--- src/rtl/den1_src_reader.sv ---
// den1_src_reader
//   Read-side sequencer for the denoise stage-1 source buffer. A start pulse
//   in IDLE launches a run of row_count rows beginning at base_addr, with the
//   row address wrapping from DEPTH-1 back to 0. Each row is read through the
//   buffer's combinational read port, captured into a shift register and then
//   streamed one sample per valid/ready handshake.
//
// Ports
//   clk, rst          single clock, synchronous active-high reset
//   start             run request, only honoured in IDLE
//   base_addr         first row of the run (sampled with start)
//   row_count         number of rows in the run (sampled with start)
//   rd_addr           registered row address to the buffer read port
//   row_data          buffer row at rd_addr; sample k at [k*DATA_WIDTH +: DATA_WIDTH]
//   dout/dout_valid/dout_ready   sample stream to the denoise engine
//   dout_row_last     current sample is the last one of its row
//   dout_frame_last   current sample is the last one of the run
//   busy              run in progress (FETCH or SHIFT)
//   done              one-cycle pulse at run end
//   err               one-cycle pulse with done when the request was illegal
module den1_src_reader #(
  parameter int DEPTH      = 16,
  parameter int DATA_WIDTH = 16,
  parameter int LENGTH     = 25,
  parameter int ADDR_WIDTH = 8
) (
  input  logic                         clk,
  input  logic                         rst,
  input  logic                         start,
  input  logic [ADDR_WIDTH-1:0]        base_addr,
  input  logic [ADDR_WIDTH-1:0]        row_count,
  output logic [ADDR_WIDTH-1:0]        rd_addr,
  input  logic [DATA_WIDTH*LENGTH-1:0] row_data,
  output logic [DATA_WIDTH-1:0]        dout,
  output logic                         dout_valid,
  input  logic                         dout_ready,
  output logic                         dout_row_last,
  output logic                         dout_frame_last,
  output logic                         busy,
  output logic                         done,
  output logic                         err
);

  localparam int IDX_W = $clog2(LENGTH + 1);
  localparam int ROW_W = DATA_WIDTH * LENGTH;
  localparam int CNT_W = ADDR_WIDTH + 1;

  typedef enum logic [1:0] {
    S_IDLE  = 2'd0,
    S_FETCH = 2'd1,
    S_SHIFT = 2'd2,
    S_DONE  = 2'd3
  } state_t;

  state_t                state;
  state_t                state_nxt;
  logic [ROW_W-1:0]      shreg;
  logic [IDX_W-1:0]      smp_idx;
  logic [ADDR_WIDTH-1:0] row_idx;
  logic [ADDR_WIDTH-1:0] rows_q;
  logic                  err_q;

  logic req_ok;
  logic xfer;
  logic last_smp;
  logic last_row;

  // Compared one bit wider so that DEPTH == 2**ADDR_WIDTH still works.
  assign req_ok   = (row_count != '0) &&
                    ({1'b0, row_count} <= CNT_W'(DEPTH)) &&
                    ({1'b0, base_addr} <  CNT_W'(DEPTH));
  assign xfer     = (state == S_SHIFT) && dout_ready;
  assign last_smp = (smp_idx == IDX_W'(LENGTH - 1));
  assign last_row = (row_idx == rows_q - ADDR_WIDTH'(1));

  // State register
  always_ff @(posedge clk) begin
    if (rst) state <= S_IDLE;
    else     state <= state_nxt;
  end

  // Next-state logic
  always_comb begin
    state_nxt = state;
    unique case (state)
      S_IDLE:  if (start) state_nxt = req_ok ? S_FETCH : S_DONE;
      S_FETCH: state_nxt = S_SHIFT;
      S_SHIFT: if (xfer && last_smp) state_nxt = last_row ? S_DONE : S_FETCH;
      S_DONE:  state_nxt = S_IDLE;
      default: state_nxt = S_IDLE;
    endcase
  end

  // Address, capture and counters
  always_ff @(posedge clk) begin
    if (rst) begin
      rd_addr <= '0;
      shreg   <= '0;
      smp_idx <= '0;
      row_idx <= '0;
      rows_q  <= '0;
      err_q   <= 1'b0;
    end else begin
      unique case (state)
        S_IDLE: begin
          if (start) begin
            if (req_ok) begin
              rd_addr <= base_addr;
              rows_q  <= row_count;
              row_idx <= '0;
              smp_idx <= '0;
              err_q   <= 1'b0;
            end else begin
              err_q   <= 1'b1;
            end
          end
        end
        S_FETCH: begin
          shreg   <= row_data;
          smp_idx <= '0;
        end
        S_SHIFT: begin
          if (xfer) begin
            // Zero fill keeps dout at 0 once the row has been drained.
            shreg   <= shreg >> DATA_WIDTH;
            smp_idx <= smp_idx + IDX_W'(1);
            if (last_smp && !last_row) begin
              rd_addr <= (rd_addr == ADDR_WIDTH'(DEPTH - 1)) ? '0
                                                             : rd_addr + ADDR_WIDTH'(1);
              row_idx <= row_idx + ADDR_WIDTH'(1);
            end
          end
        end
        default: ;
      endcase
    end
  end

  // Outputs
  always_comb begin
    dout_valid      = (state == S_SHIFT);
    dout            = dout_valid ? shreg[DATA_WIDTH-1:0] : '0;
    dout_row_last   = dout_valid && last_smp;
    dout_frame_last = dout_valid && last_smp && last_row;
    busy            = (state == S_FETCH) || (state == S_SHIFT);
    done            = (state == S_DONE);
    err             = (state == S_DONE) && err_q;
  end

endmodule
--- config.mk ---
export PLATFORM = asap7
export DESIGN_NAME = den1_src_reader
export DESIGN_NICKNAME = d
export VERILOG_FILES = /design/src/rtl/den1_src_reader.sv
export SDC_FILE = /design/constraint.sdc
export NUM_CORES = 1
export LEC_CHECK = 0
export BUFFER_PORTS_ARGS = -buffer_cell BUFx2_ASAP7_75t_R
export CAP_MARGIN = 20
export CORE_UTILIZATION = 50
export CORNER = BC
export CTS_CLUSTER_SIZE = 40
export DETAILED_ROUTE_END_ITERATION = 7
export PLACE_DENSITY = 0.77
export SKIP_CTS_REPAIR_TIMING = 1
export SLEW_MARGIN = 20
export SYNTH_ARGS = -nofsm -noshare
export SYNTH_HDL_FRONTEND = slang
export SYNTH_SLANG_ARGS = --single-unit
--- constraint.sdc ---
# times in ps, capacitances in fF
create_clock -name clk -period 220 [get_ports clk]
set_clock_uncertainty 5 [all_clocks]
set_input_delay 44 -clock clk [delete_from_list [all_inputs] [get_ports clk]]
set_output_delay 44 -clock clk [all_outputs]
set_load 1 [all_outputs]
-- Word level (Yosys, flattened, before mapping)
Index checks and enable logic that the tools add are counted.
- bits in registers: 432
- bits in latches: 0
- RAM bits: 0
- memory bits (read-only): 0
- input bits: 420
- output and inout port bits: 30
- logic and storage cells: 69
- memories kept: 0
- $add $sub $neg: 4
- multiply operators: 0
- divide/modulo/power cells: 0
- $lt $le $gt $ge: 2
- equality and inequality tests: 11
- shifts and indexed selects: 0
- mux-type cells: 24
- bitwise gates (word level): 0
- reduce and logical (&&, ||, !) cells: 21
- operator list (cell ; count):
    $pmux 400 s2 ; 1
    $mux 400 ; 1
    $mux 8 ; 9
    $pmux 8 s2 ; 2
    $add 8x1->8 const B ; 2
    $mux 16 ; 1
    $mux 5 ; 3
    $pmux 5 s3 ; 1
    $eq 8x4->1 const B ; 1
    $eq 8x8->1 ; 1
    $le 8x5->1 const B ; 1
    $logic_and 1x1->1 ; 8
    $lt 8x5->1 const B ; 1
    $mux 2 ; 4
    $pmux 2 s4 ; 1
    $reduce_bool 8->1 ; 1
    $sub 8x1->8 const B ; 1
    $ne 2x1->1 const B ; 3
    $reduce_and 2->1 ; 3
    $add 5x1->5 const B ; 1
    $eq 5x5->1 const B ; 1
    $reduce_and 5->1 ; 1
    $eq 2x2->1 const B ; 2
    $ne 2x2->1 const B ; 2
    other kinds (9) ; 10

-- Logic depth before layout (Yosys ltp)
Gate-level depths: netlist (run 1).
- depth after elaboration: 7
- depth in mapped cells: 8
- gate-level depth less buffers: 7

-- Worst setup path after synthesis (run 1)
Ideal clock, no wire load.
- kind: flip-flop to output port
- from: reg rows_q[2]
- to: out dout_frame_last
- data arrival time: 195.6 ps
- required time: 171.0 ps
- path slack: -24.6 ps
- cell stages (with the launch flop): 7
- path buffers: 1
- cells stage by stage: DFFHQNx1 -> AND5x2 -> XNOR2x1 -> AND4x2 -> AND3x4 -> BUFx12f -> AND2x2
- word-level cells in the longest chain between the ends: 3
- RTL lines (what ; RTL line ; RTL):
    start: declaration ; 60 ; logic [ADDR_WIDTH-1:0] rows_q;
    start signal: assignment ; 109 ; rows_q <= row_count;
    $sub 8x1->8 ; 74 ; assign last_row = (row_idx == rows_q - ADDR_WIDTH'(1));
    $eq 8x8->1 ; 74 ;
    $logic_and 1x1->1 ; 144 ; dout_frame_last = dout_valid && last_smp && last_row;
    end: declaration ; 38 ; output logic dout_frame_last,
No other way between the ends.

-- Worst setup path after layout (run 1)
Same ends and word-level chain as after synthesis.

==> results of run 1 <==
final timing paths:
path	start	to	slack (ps)	cells past startpoint
setup / recovery	rows_q[2]	dout_frame_last	-85	6
hold / removal	row_data[1]	shreg[1]	2	4
setup reg to reg	state[0]	shreg[157]	-35	10
hold reg to reg	shreg[207]	shreg[207]	35	1
cell families (layout without fill, tap and decap cells):
kind of cell	after synthesis	count (layout)	share of synthesized area, %
simple gates	520	520	14.8
buf+inv	282	1250	6.32
xor+xnor	12	12	0.620
flops	432	432	39.9
compound gates	843	843	38.3
worst max-delay path: stages (launching register included):
cell and delay, ps:
DFFHQNx2_ASAP7_75t_R 52, AND5x2_ASAP7_75t_R 38, XNOR2x1_ASAP7_75t_R 19, AND4x2_ASAP7_75t_R 28, AND3x4_ASAP7_75t_R 21, AND2x4_ASAP7_75t_R 14
BUFx6f_ASAP7_75t_R 11
synth_stat cells (all sizes together) (3+ instances only):
master / number / share of area [%]
BUF: 233 / 5.6
INV: 49 / 0.69
AO33: 6 / 0.28
OR4: 6 / 0.19
AND3: 16 / 0.48
AND4: 7 / 0.24
OA211: 397 / 15
NAND2: 394 / 11
AND2: 26 / 0.74
XNOR2: 6 / 0.31
AO21: 12 / 0.33
NAND3: 4 / 0.25
NOR2: 28 / 0.78
AOI21: 10 / 0.37
OA21: 7 / 0.23
AO32: 19 / 0.70
AOI211: 385 / 21
XOR2: 6 / 0.31
OR3: 30 / 0.84
AND5: 5 / 0.24
OR2: 3 / 0.083
DFFHQN: 432 / 40
layout make-up:
cell class / instances / area, um2 / area share (%)
well taps: 184 / 5.37 / 1.23
multi-input cells: 1375 / 175 / 40.3
flip-flops and latches: 432 / 126 / 29.0
inverters: 49 / 2.20 / 0.506
clock buffers: 37 / 9.26 / 2.13
repair buffers: 1161 / 117 / 26.8
clock inverters: 3 / 0.496 / 0.114
state kept, by name, summed over array words and instances, names as in the netlist:
name and flops:
shreg 400, rd_addr 8, row_idx 8, rows_q 8, smp_idx 5, state 2, err_q 1
stage by stage:
stage	area (um2)	cells	setup WS, ps	utilization (%)
2_1_floorplan	315	2089	-17.9	-
3_3_place_gp	353	2635	-7.67	56.7
3_5_place_dp	353	2635	-10.4	56.7
4_1_cts	363	2675	-90.6	58.3
5_1_grt	435	3241	-92.7	69.9
6_report	435	3241	-85.3	69.9
power breakdown:
part | switching (uW) | internal, uW | total [uW]
Combinational | 1140 | 1350 | 2490
Clock | 1060 | 1180 | 2240
Sequential | 247 | 3450 | 3690
routing by layer:
metal  global-route usage [%]  up-vias  wire [um]
M1                          -     9680          -
M2                       29.4    14348       3250
M3                       23.7     2294       4860
M4                       3.00      409       1120
M5                       3.13        0        475
M6                          0        0          0
M7                          0        -          0
==> metrics.sh, run 1 <==
CLOCK_PATH_BUFFERS=3
ANTENNA_FIX_CELLS=0
REPORT.FINAL.HOLD_VIOL_COUNT=0
CTS-HTREE-LEVELS=1
P_PER_AREA_mW_PER_MM2=19400
VIAS=26731
CORE.ROWCOUNT=92
VIA_CELL_RATIO=8.25
SYNTH-SEQ-CELLS=432
YOSYSWARNINGS=1
TOTALNEGATIVESETUPSLACK_PS=-10003
RESULT_OF_THE_RUN='complete, but fails checks'
UNREPAIRED_SETUP_ENDPOINTS_AFTER_GLOBAL_ROUTING='true'
SYNTH.YOSYS.SEQ_AREA_SHARE_PCT=39.9
DR.FIRST_ITER.DRC_COUNT=820
CTS_TREE='done'
FINAL_COMMON_CELL='BUFx2_ASAP7_75t_R'
TIMING.CRITICAL_PATH.TO_TYPE='output pin'
HPWL_UM=5740
YOSYSUNIQUECELLTYPES=40
DETAIL_ROUTE.DRC_VIOLATIONS=0
HOLD_PATH.CLASS='in2reg'
DIE_X_UM=27.1
FINAL_CELL_MIX='BUFx2_ASAP7_75t_R (820), DFFHQNx1_ASAP7_75t_R (430), OA211x2_ASAP7_75t_R (397), AOI211x1_ASAP7_75t_R (385), NAND2x1_ASAP7_75t_R (308)'
GLOBALPLACE.CONGESTION=0.600
DRT_WL_TOTAL_UM=9710
POST-LAYOUT-TOTAL-POWER_uW=8420
WORST-SETUP-PATH-TYPE='reg2out'
DRTANTENNAVIOLNETS=0
CLKSLEWWORSTSETUPHOLDPATHS_PS=14
POST_SYNTH_INST_COUNT=2089
ROUTEDWLPERCELL_UM=3.00
DRV_SLEW=0
CP-START-KIND='flip-flop'
GLOBAL_ROUTE.OVERFLOW_TOTAL=0
INITIAL_UTILIZATION_PCT=50.7
SETUP_SLACK_PS=-85.3
WORSTMARGINPINSLEW_PS=109
CP.ARRIVAL_PS=256
PORT_BUFFERS=449
NETLIST_AREA_UM2=315
FINALSETUPVIOLCOUNT=445
LAYOUT_WORST_PATH_CYCLE_SHARE_PCT=139
WORST_CASE_HOLD_SLACK_PS=2.03
CRITICAL_PATH_REQUIRED_PS=171
GRT_PASS1_VIAS=21108
GRT_FIRST_PASS_WIRELENGTH_UM=11600
CRITICAL_PATH.MAX_FANOUT=6
FMAX_GHz=3.28
PLACEABLECOREAREA_UM2=622
CTS_BUFFER_COUNT=23
TOTAL_CLOCK_SINKS=432
VIOLATIONS='setup timing'
POWER.IR.VDD_WORST_V=0.00812
GLOBALROUTETOTALUTIL_PCT=12.1
MAXCAPVIOLCOUNT=0
SYNTH_AREA_PER_CELL_UM2=0.151
LAYOUT.FILLER_CELLS=2268
DRIVE_GT1_SHARE_PCT=57.6
RELSLEWSLACK_PCT=66.0
CTS_ROOT_BUFFER='BUFx8_ASAP7_75t_R'
SHORTEST_PERIOD_THE_WORST_PATH_ALLOWS_PS=305
CLOCK_LATENCY_AT_THE_LATER_PIN_OF_THE_WORST_SKEW_PAIR_PS=73
NETS=3462
DRT_PASS1_ITERATIONS=6
FLOORPLAN.DIE.HEIGHT_UM=27.1
IOS=450
FLOORPLAN.DIE_AREA_UM2=735
POSTSYNTH.ASYNCRESETSHARE_PCT=0
SYNTH_FP_NETS=2509
MOST_USED_DFF_POST_SYNTH='DFFHQNx1_ASAP7_75t_R'
SYN2LAYOUT_AREA_GROWTH_PCT=38.0
STATIC-LEAKAGE-POWER_uW=0.275
LARGEST_NET_DEGREE_AT_THE_START_OF_GLOBAL_ROUTING=63
Note: power is estimated with default switching activity, not from simulation.
==> run 2: changes to the inputs <==
--- a/config.mk
+++ b/config.mk
@@ -7,8 +7,10 @@
 export LEC_CHECK = 0
 export BUFFER_PORTS_ARGS = -buffer_cell BUFx2_ASAP7_75t_R
 export CAP_MARGIN = 20
+export CORE_ASPECT_RATIO = 1.75
 export CORE_UTILIZATION = 50
 export CORNER = BC
+export CTS_BUF_LIST = BUFx16f_ASAP7_75t_R
 export CTS_CLUSTER_SIZE = 40
 export DETAILED_ROUTE_END_ITERATION = 7
 export PLACE_DENSITY = 0.77
==> run 2 against run 1 <==
Compared with the run above: the run still ends with setup timing unresolved; wire length fell by 6.6%; first-iteration DRC count fell by 28%; cell area fell by 6.9%; die area up 0.53%; hold slack improved by 1.2 ps; total power decreased by 3.7%; combinational power decreased by 6%; sequential share of layout area grew 2.2 points; global-route usage increased by 0.12 points; register-to-register slack better by 9 ps; final cell count shrank 9.9%; via count down 8.8%; critical path type unchanged; largest power group unchanged.
==> metrics.sh, run 2 (synthesis results as in run 1) <==
RESULT_OF_THE_RUN='complete, but fails checks'
VIOLATIONS='setup timing'
SETUP_SLACK_PS=-69.4
CTS_ROOT_BUFFER='BUFx16f_ASAP7_75t_R'
DRT_WL_TOTAL_UM=9070
POWER.IR.VDD_WORST_V=0.00921
LARGEST_NET_DEGREE_AT_THE_START_OF_GLOBAL_ROUTING=76
LAYOUT_WORST_PATH_CYCLE_SHARE_PCT=132
DRIVE_GT1_SHARE_PCT=48.1
CTS-HTREE-LEVELS=1
IOS=450
CORE.ROWCOUNT=122
STATIC-LEAKAGE-POWER_uW=0.251
PLACE.DETAILED.INSTANCES=2676
WORST-SETUP-PATH-TYPE='reg2out'
FLOORPLAN.DIE_AREA_UM2=739
CRITICAL_PATH_REQUIRED_PS=171
FMAX_GHz=3.46
DRTANTENNAVIOLNETS=0
TOP_REGISTER='shreg'
SYN2LAYOUT_AREA_GROWTH_PCT=28.4
CP.ARRIVAL_PS=240
TOTAL_CLOCK_SINKS=432
GRT_PASS1_VIAS=21101
INITIAL_UTILIZATION_PCT=50.5
P_PER_AREA_mW_PER_MM2=20000
DIE_X_UM=21.0
FINALSETUPVIOLCOUNT=428
GRT_FIRST_PASS_WIRELENGTH_UM=11600
CTS_BUFFER_COUNT=21
ROUTEDWLPERCELL_UM=3.11
FLOORPLAN.DIE.HEIGHT_UM=35.2
ROUTE.LAYER.M2.WL_UM=2990
FINAL_COMMON_CELL='BUFx2_ASAP7_75t_R'
FINAL_CELL_AREA_UM2=405
WORSTMARGINPINSLEW_PS=199
FINAL_CELL_COUNT_NO_FILL=2919
PORT_BUFFERS=449
PLACED_CELL_AREA_UM2=352
TOTALNEGATIVESETUPSLACK_PS=-5300
CLOCK_PATH_BUFFERS=3
POST-LAYOUT-TOTAL-POWER_uW=8110
DRV_SLEW=0
ROUTED_LENGTH_ON_M4_UM=969
CRITICAL_PATH.MAX_FANOUT=5
FINAL_CELL_MIX='BUFx2_ASAP7_75t_R (437), DFFHQNx1_ASAP7_75t_R (430), OA211x2_ASAP7_75t_R (397), NAND2x1_ASAP7_75t_R (393), AOI211x1_ASAP7_75t_R (385)'
DRT_PASS1_ITERATIONS=4
REPORT.FINAL.HOLD_VIOL_COUNT=0
GLOBALROUTETOTALUTIL_PCT=12.2
CLKSLEWWORSTSETUPHOLDPATHS_PS=17
TIMING.CRITICAL_PATH.TO_TYPE='output pin'
SHORTEST_PERIOD_THE_WORST_PATH_ALLOWS_PS=289
VIA_CELL_RATIO=8.35
LARGEST_REGISTER_FFS=400
RELSLEWSLACK_PCT=37.9
DR.FIRST_ITER.DRC_COUNT=594
CP-START-KIND='flip-flop'
ANTENNA_FIX_CELLS=0
MAXCAPVIOLCOUNT=0
DETAIL_ROUTE.DRC_VIOLATIONS=0
CLOCK_LATENCY_AT_THE_LATER_PIN_OF_THE_WORST_SKEW_PAIR_PS=63
HPWL_UM=5860
VIAS=24376
M3_WIRELENGTH_UM=4780
GLOBALPLACE.CONGESTION=0.582
GLOBAL_ROUTE.OVERFLOW_TOTAL=0
PLACEABLECOREAREA_UM2=624
CTS_TREE='done'
HOLD_PATH.CLASS='in2reg'
PRECTSSETUPSLACK_PS=-20.1
UNREPAIRED_SETUP_ENDPOINTS_AFTER_GLOBAL_ROUTING='true'
NETS=3081
==> run 2: critical path, stage by stage (launching register included) <==
cell and delay, ps:
DFFHQNx1_ASAP7_75t_R 48, AND5x2_ASAP7_75t_R 40, XNOR2x1_ASAP7_75t_R 20, AND4x2_ASAP7_75t_R 28
AND3x4_ASAP7_75t_R 21, AND2x4_ASAP7_75t_R 14, BUFx6f_ASAP7_75t_R 11
==> run 2: worst paths after layout <==
kind                 from         endpoint  slack [ps]  cells past startpoint
max reg2reg      state[1]       shreg[155]         -25                     10
min          base_addr[1]       rd_addr[1]           3                      4
min reg2reg     rows_q[7]        rows_q[7]          34                      1
max             rows_q[3]  dout_frame_last         -69                      6
==> run 2: metrics by stage <==
stage                     util (%)  hold slack (ps)
after global placement        56.5             33.5
after detailed placement      56.5             33.8
after floorplan                  -             32.3
after global routing          64.9           -0.651
after CTS                     57.9            -11.6
final                         64.9             3.22
==> run 2: area by class of cell <==
class                      instances  area (um2)
clock buffer                      24        7.70
sequential                       432         126
timing repair buffer             782        90.1
clock inverter                    13        1.57
fill                            2633         219
multi-input combinational       1375         170
tap                              244        7.12
inverter                          49        2.19
==> run 2: power breakdown <==
part | leakage [uW] | internal [uW] | switching (uW) | total, uW
clock network | 0.00845 | 1030 | 1080 | 2100
logic | 0.172 | 1270 | 1060 | 2330
registers | 0.0699 | 3440 | 240 | 3680
==> run 2: layer usage <==
| metal | vias to the layer above | share of wire, % | GRT usage, % |
|---|---|---|---|
| M1 | 8919 | - | - |
| M2 | 13482 | 33 | 27.1 |
| M3 | 1715 | 53 | 26.2 |
| M4 | 256 | 11 | 2.90 |
| M5 | 4 | 3.6 | 3.06 |
| M6 | 0 | 0.022 | 0 |
| M7 | - | 0 | 0 |
==> run 3: changes to the inputs <==
==> constraint.sdc (replaced) <==
# times in ps, capacitances in fF
create_clock -name clk -period 220 [get_ports clk]
set_clock_uncertainty 5 [all_clocks]
set_input_delay 22 -clock clk [delete_from_list [all_inputs] [get_ports clk]]
set_output_delay 22 -clock clk [all_outputs]
set_load 1 [all_outputs]
==> run 3 against run 2 <==
Compared with the run above: the run ends with hold timing, setup timing unresolved; sequential share of layout area shrank 3.4 points; final cell count rose by 22%; first-iteration DRC count rose by 22%; sequential power barely moved; setup slack better by 8.7 ps; utilization up 7.9 points; cell area up 12%; critical path depth grew 1; clock power is 5% lower; global-route usage grew 0.11 points; non-clock buffer count up 631; highest routed layer is now M7.
==> metrics.sh, run 3 (synthesis results as in run 1) <==
WORST-SETUP-PATH-TYPE='reg2out'
VIAS=27978
POWER.SHARE.COMBINATIONAL_PCT=32.1
GRTUSAGEM2_PCT=27.7
GRT_FIRST_PASS_WIRELENGTH_UM=11800
CRIT-REG2REG-CAPTURE='rd_addr[5]'
FINAL_CELL_COUNT_NO_FILL=3549
LARGEST_NET_DEGREE_AT_THE_START_OF_GLOBAL_ROUTING=91
CTS_ROOT_BUFFER='BUFx16f_ASAP7_75t_R'
DR.FIRST_ITER.DRC_COUNT=727
CRIT_FAMILY='simple AND/OR/NAND/NOR gates'
UNREPAIRED_SETUP_ENDPOINTS_AFTER_GLOBAL_ROUTING='true'
POWER.IR.VDD_WORST_V=0.00865
POST-LAYOUT-TOTAL-POWER_uW=8370
CTS-HTREE-LEVELS=1
IOS=450
DRTANTENNAVIOLNETS=0
HPWL_UM=5940
DRT_WL_TOTAL_UM=10200
LAYOUT_WORST_PATH_CYCLE_SHARE_PCT=128
SHORTEST_PERIOD_THE_WORST_PATH_ALLOWS_PS=281
GRT_PASS1_VIAS=21244
TOTAL_CLOCK_SINKS=432
LARGEST_REGISTER_FFS=400
CTS_BUFFER_COUNT=21
CTS_TREE='done'
GLOBALROUTETOTALUTIL_PCT=12.3
TIMING.CRITICAL_PATH.DEPTH=7
FINAL_COMMON_CELL='BUFx2_ASAP7_75t_R'
GLOBALPLACE.CONGESTION=0.573
ROUTEDWLPERCELL_UM=2.88
MAXCAPVIOLCOUNT=0
CLOCK_LATENCY_AT_THE_LATER_PIN_OF_THE_WORST_SKEW_PAIR_PS=61
WORSTHOLDPATHCELLS=4
FMAX_GHz=3.56
CLOCK_PATH_BUFFERS=3
GROUTE.LAYER.M4.USAGE_PCT=2.86
RR_STARTPOINT='rows_q[2]'
CELLINTERNALPOWER_uW=5890
SWSHARE_PCT=29.6
CP-START-KIND='flip-flop'
DRIVE_GT1_SHARE_PCT=58.6
STATIC-LEAKAGE-POWER_uW=0.285
CELL_AT_THE_SLOWEST_STAGE_OF_THE_CRITICAL_PATH='DFFHQNx2_ASAP7_75t_R'
FF2FF_PATH_DEPTH=8
FLOORPLAN.DIE.HEIGHT_UM=35.2
REPORT.FINAL.HOLD_VIOL_COUNT=77
TOP_REGISTER='shreg'
CRITICAL_PATH.ENDPOINT='dout_frame_last'
PORT_BUFFERS=449
CRITICAL_PATH.MAX_FANOUT=6
NETSWITCHINGPOWER_uW=2480
CORE.ROWCOUNT=122
RESULT_OF_THE_RUN='complete, but fails checks'
CRITICAL_PATH_REQUIRED_PS=193
PLACE.DETAILED.INSTANCES=2698
INITIAL_UTILIZATION_PCT=50.5
CLKSLEWWORSTSETUPHOLDPATHS_PS=18
CRITPATHLAUNCH='rows_q[2]'
DIE_X_UM=21.0
RELSLEWSLACK_PCT=37.5
DRT_PASS1_ITERATIONS=4
POWER.SHARE.CLOCK_PCT=23.9
FLOORPLAN.DIE_AREA_UM2=739
DETAIL_ROUTE.DRC_VIOLATIONS=0
DRV_SLEW=0
WORSTMARGINPINSLEW_PS=200
SETUP_SLACK_PS=-60.7
VIA_CELL_RATIO=7.88
CP.ARRIVAL_PS=254
TIMING.CRITICAL_PATH.TO_TYPE='output pin'
GLOBAL_ROUTE.PEAK_USAGE_LAYER='M2'
FINALSETUPVIOLCOUNT=436
SLOWEST_DELAY_PS=52
WORSTPATHBUFFERINVERTERCOUNT=2
GLOBAL_ROUTE.OVERFLOW_TOTAL=0
WORST_CASE_HOLD_SLACK_PS=-9.93
PLACEABLECOREAREA_UM2=624
R2R_SLACK_PS=-34
FINAL_CELL_MIX='BUFx2_ASAP7_75t_R (1024), DFFHQNx1_ASAP7_75t_R (429), OA211x2_ASAP7_75t_R (397), AOI211x1_ASAP7_75t_R (385), NAND2x1_ASAP7_75t_R (380)'
WORSTPATHCELLLIST='AND5x2 > BUFx3 > AOI21x1 > OA22x2 > AND3x4 > AND2x4 > BUFx6f'
SYN2LAYOUT_AREA_GROWTH_PCT=44.1
HOLD_PATH.CLASS='in2reg'
VIOLATIONS='hold timing, setup timing'
GROUTE.LAYER.M3.USAGE_PCT=26.1
ANTENNA_FIX_CELLS=0
NETS=3713
P_PER_AREA_mW_PER_MM2=18400
SEQ_POWER_SHARE_PCT=44.1
-- run 3: metal layers --
| metal | vias up | routed length, um |
|---|---|---|
| M6 | 4 | 0 |
| M4 | 383 | 1110 |
| M1 | 10182 | - |
| M2 | 15067 | 3230 |
| M5 | 8 | 498 |
| M3 | 2334 | 5380 |
| M7 | - | 9 |
-- run 3: cell type report --
type	instances	area, um2
Multi-Input combinational cell	1376	171
Clock inverter	13	1.04
Clock buffer	22	7.06
Tap cell	244	7.12
Sequential cell	432	126
Timing Repair Buffer	1413	139
Fill cell	2119	170
Inverter	49	2.23
-- run 3: power groups by stage --
stage               clock network (uW)  registers, uW  logic [uW]
floorplan                            0           3720        1270
global placement                     0           3770        1670
detailed placement                   0           3770        1680
CTS                               1990           3680        1690
global route                      2070           3700        2750
finish                            2000           3690        2680
-- run 3: worst min path at each step --
stage	start	to	slack, ps
2_1_floorplan	base_addr[7]	rd_addr[7]	24
4_1_cts	row_count[0]	rows_q[0]	-27
3_5_place_dp	shreg[186]	shreg[186]	34
6_report	row_data[122]	shreg[122]	-10
5_1_grt	row_data[362]	shreg[362]	-13
3_3_place_gp	rows_q[7]	rows_q[7]	34
-- run 3: stage by stage --
step / area, um2 / worst slack (ps) / utilization (%) / setup TNS, ps
finish: 454 / -60.7 / 72.8 / -6835
global route: 454 / -64.9 / 72.8 / -7990
CTS: 364 / -78.3 / 58.3 / -981
detailed placement: 356 / -9.09 / 57.0 / -71.2
global placement: 356 / -5.31 / 57.0 / -18.9
floorplan: 315 / -6.56 / - / -13.0
-- run 3: worst reg2reg max path: stages, from the launching register on --
cell and delay, ps:
DFFHQNx2_ASAP7_75t_R 52, AND5x2_ASAP7_75t_R 38, BUFx3_ASAP7_75t_R 17, AOI21x1_ASAP7_75t_R 7, OA22x2_ASAP7_75t_R 24, AND3x4_ASAP7_75t_R 27
BUFx3_ASAP7_75t_R 21, OR3x1_ASAP7_75t_R 29, AO33x2_ASAP7_75t_R 32
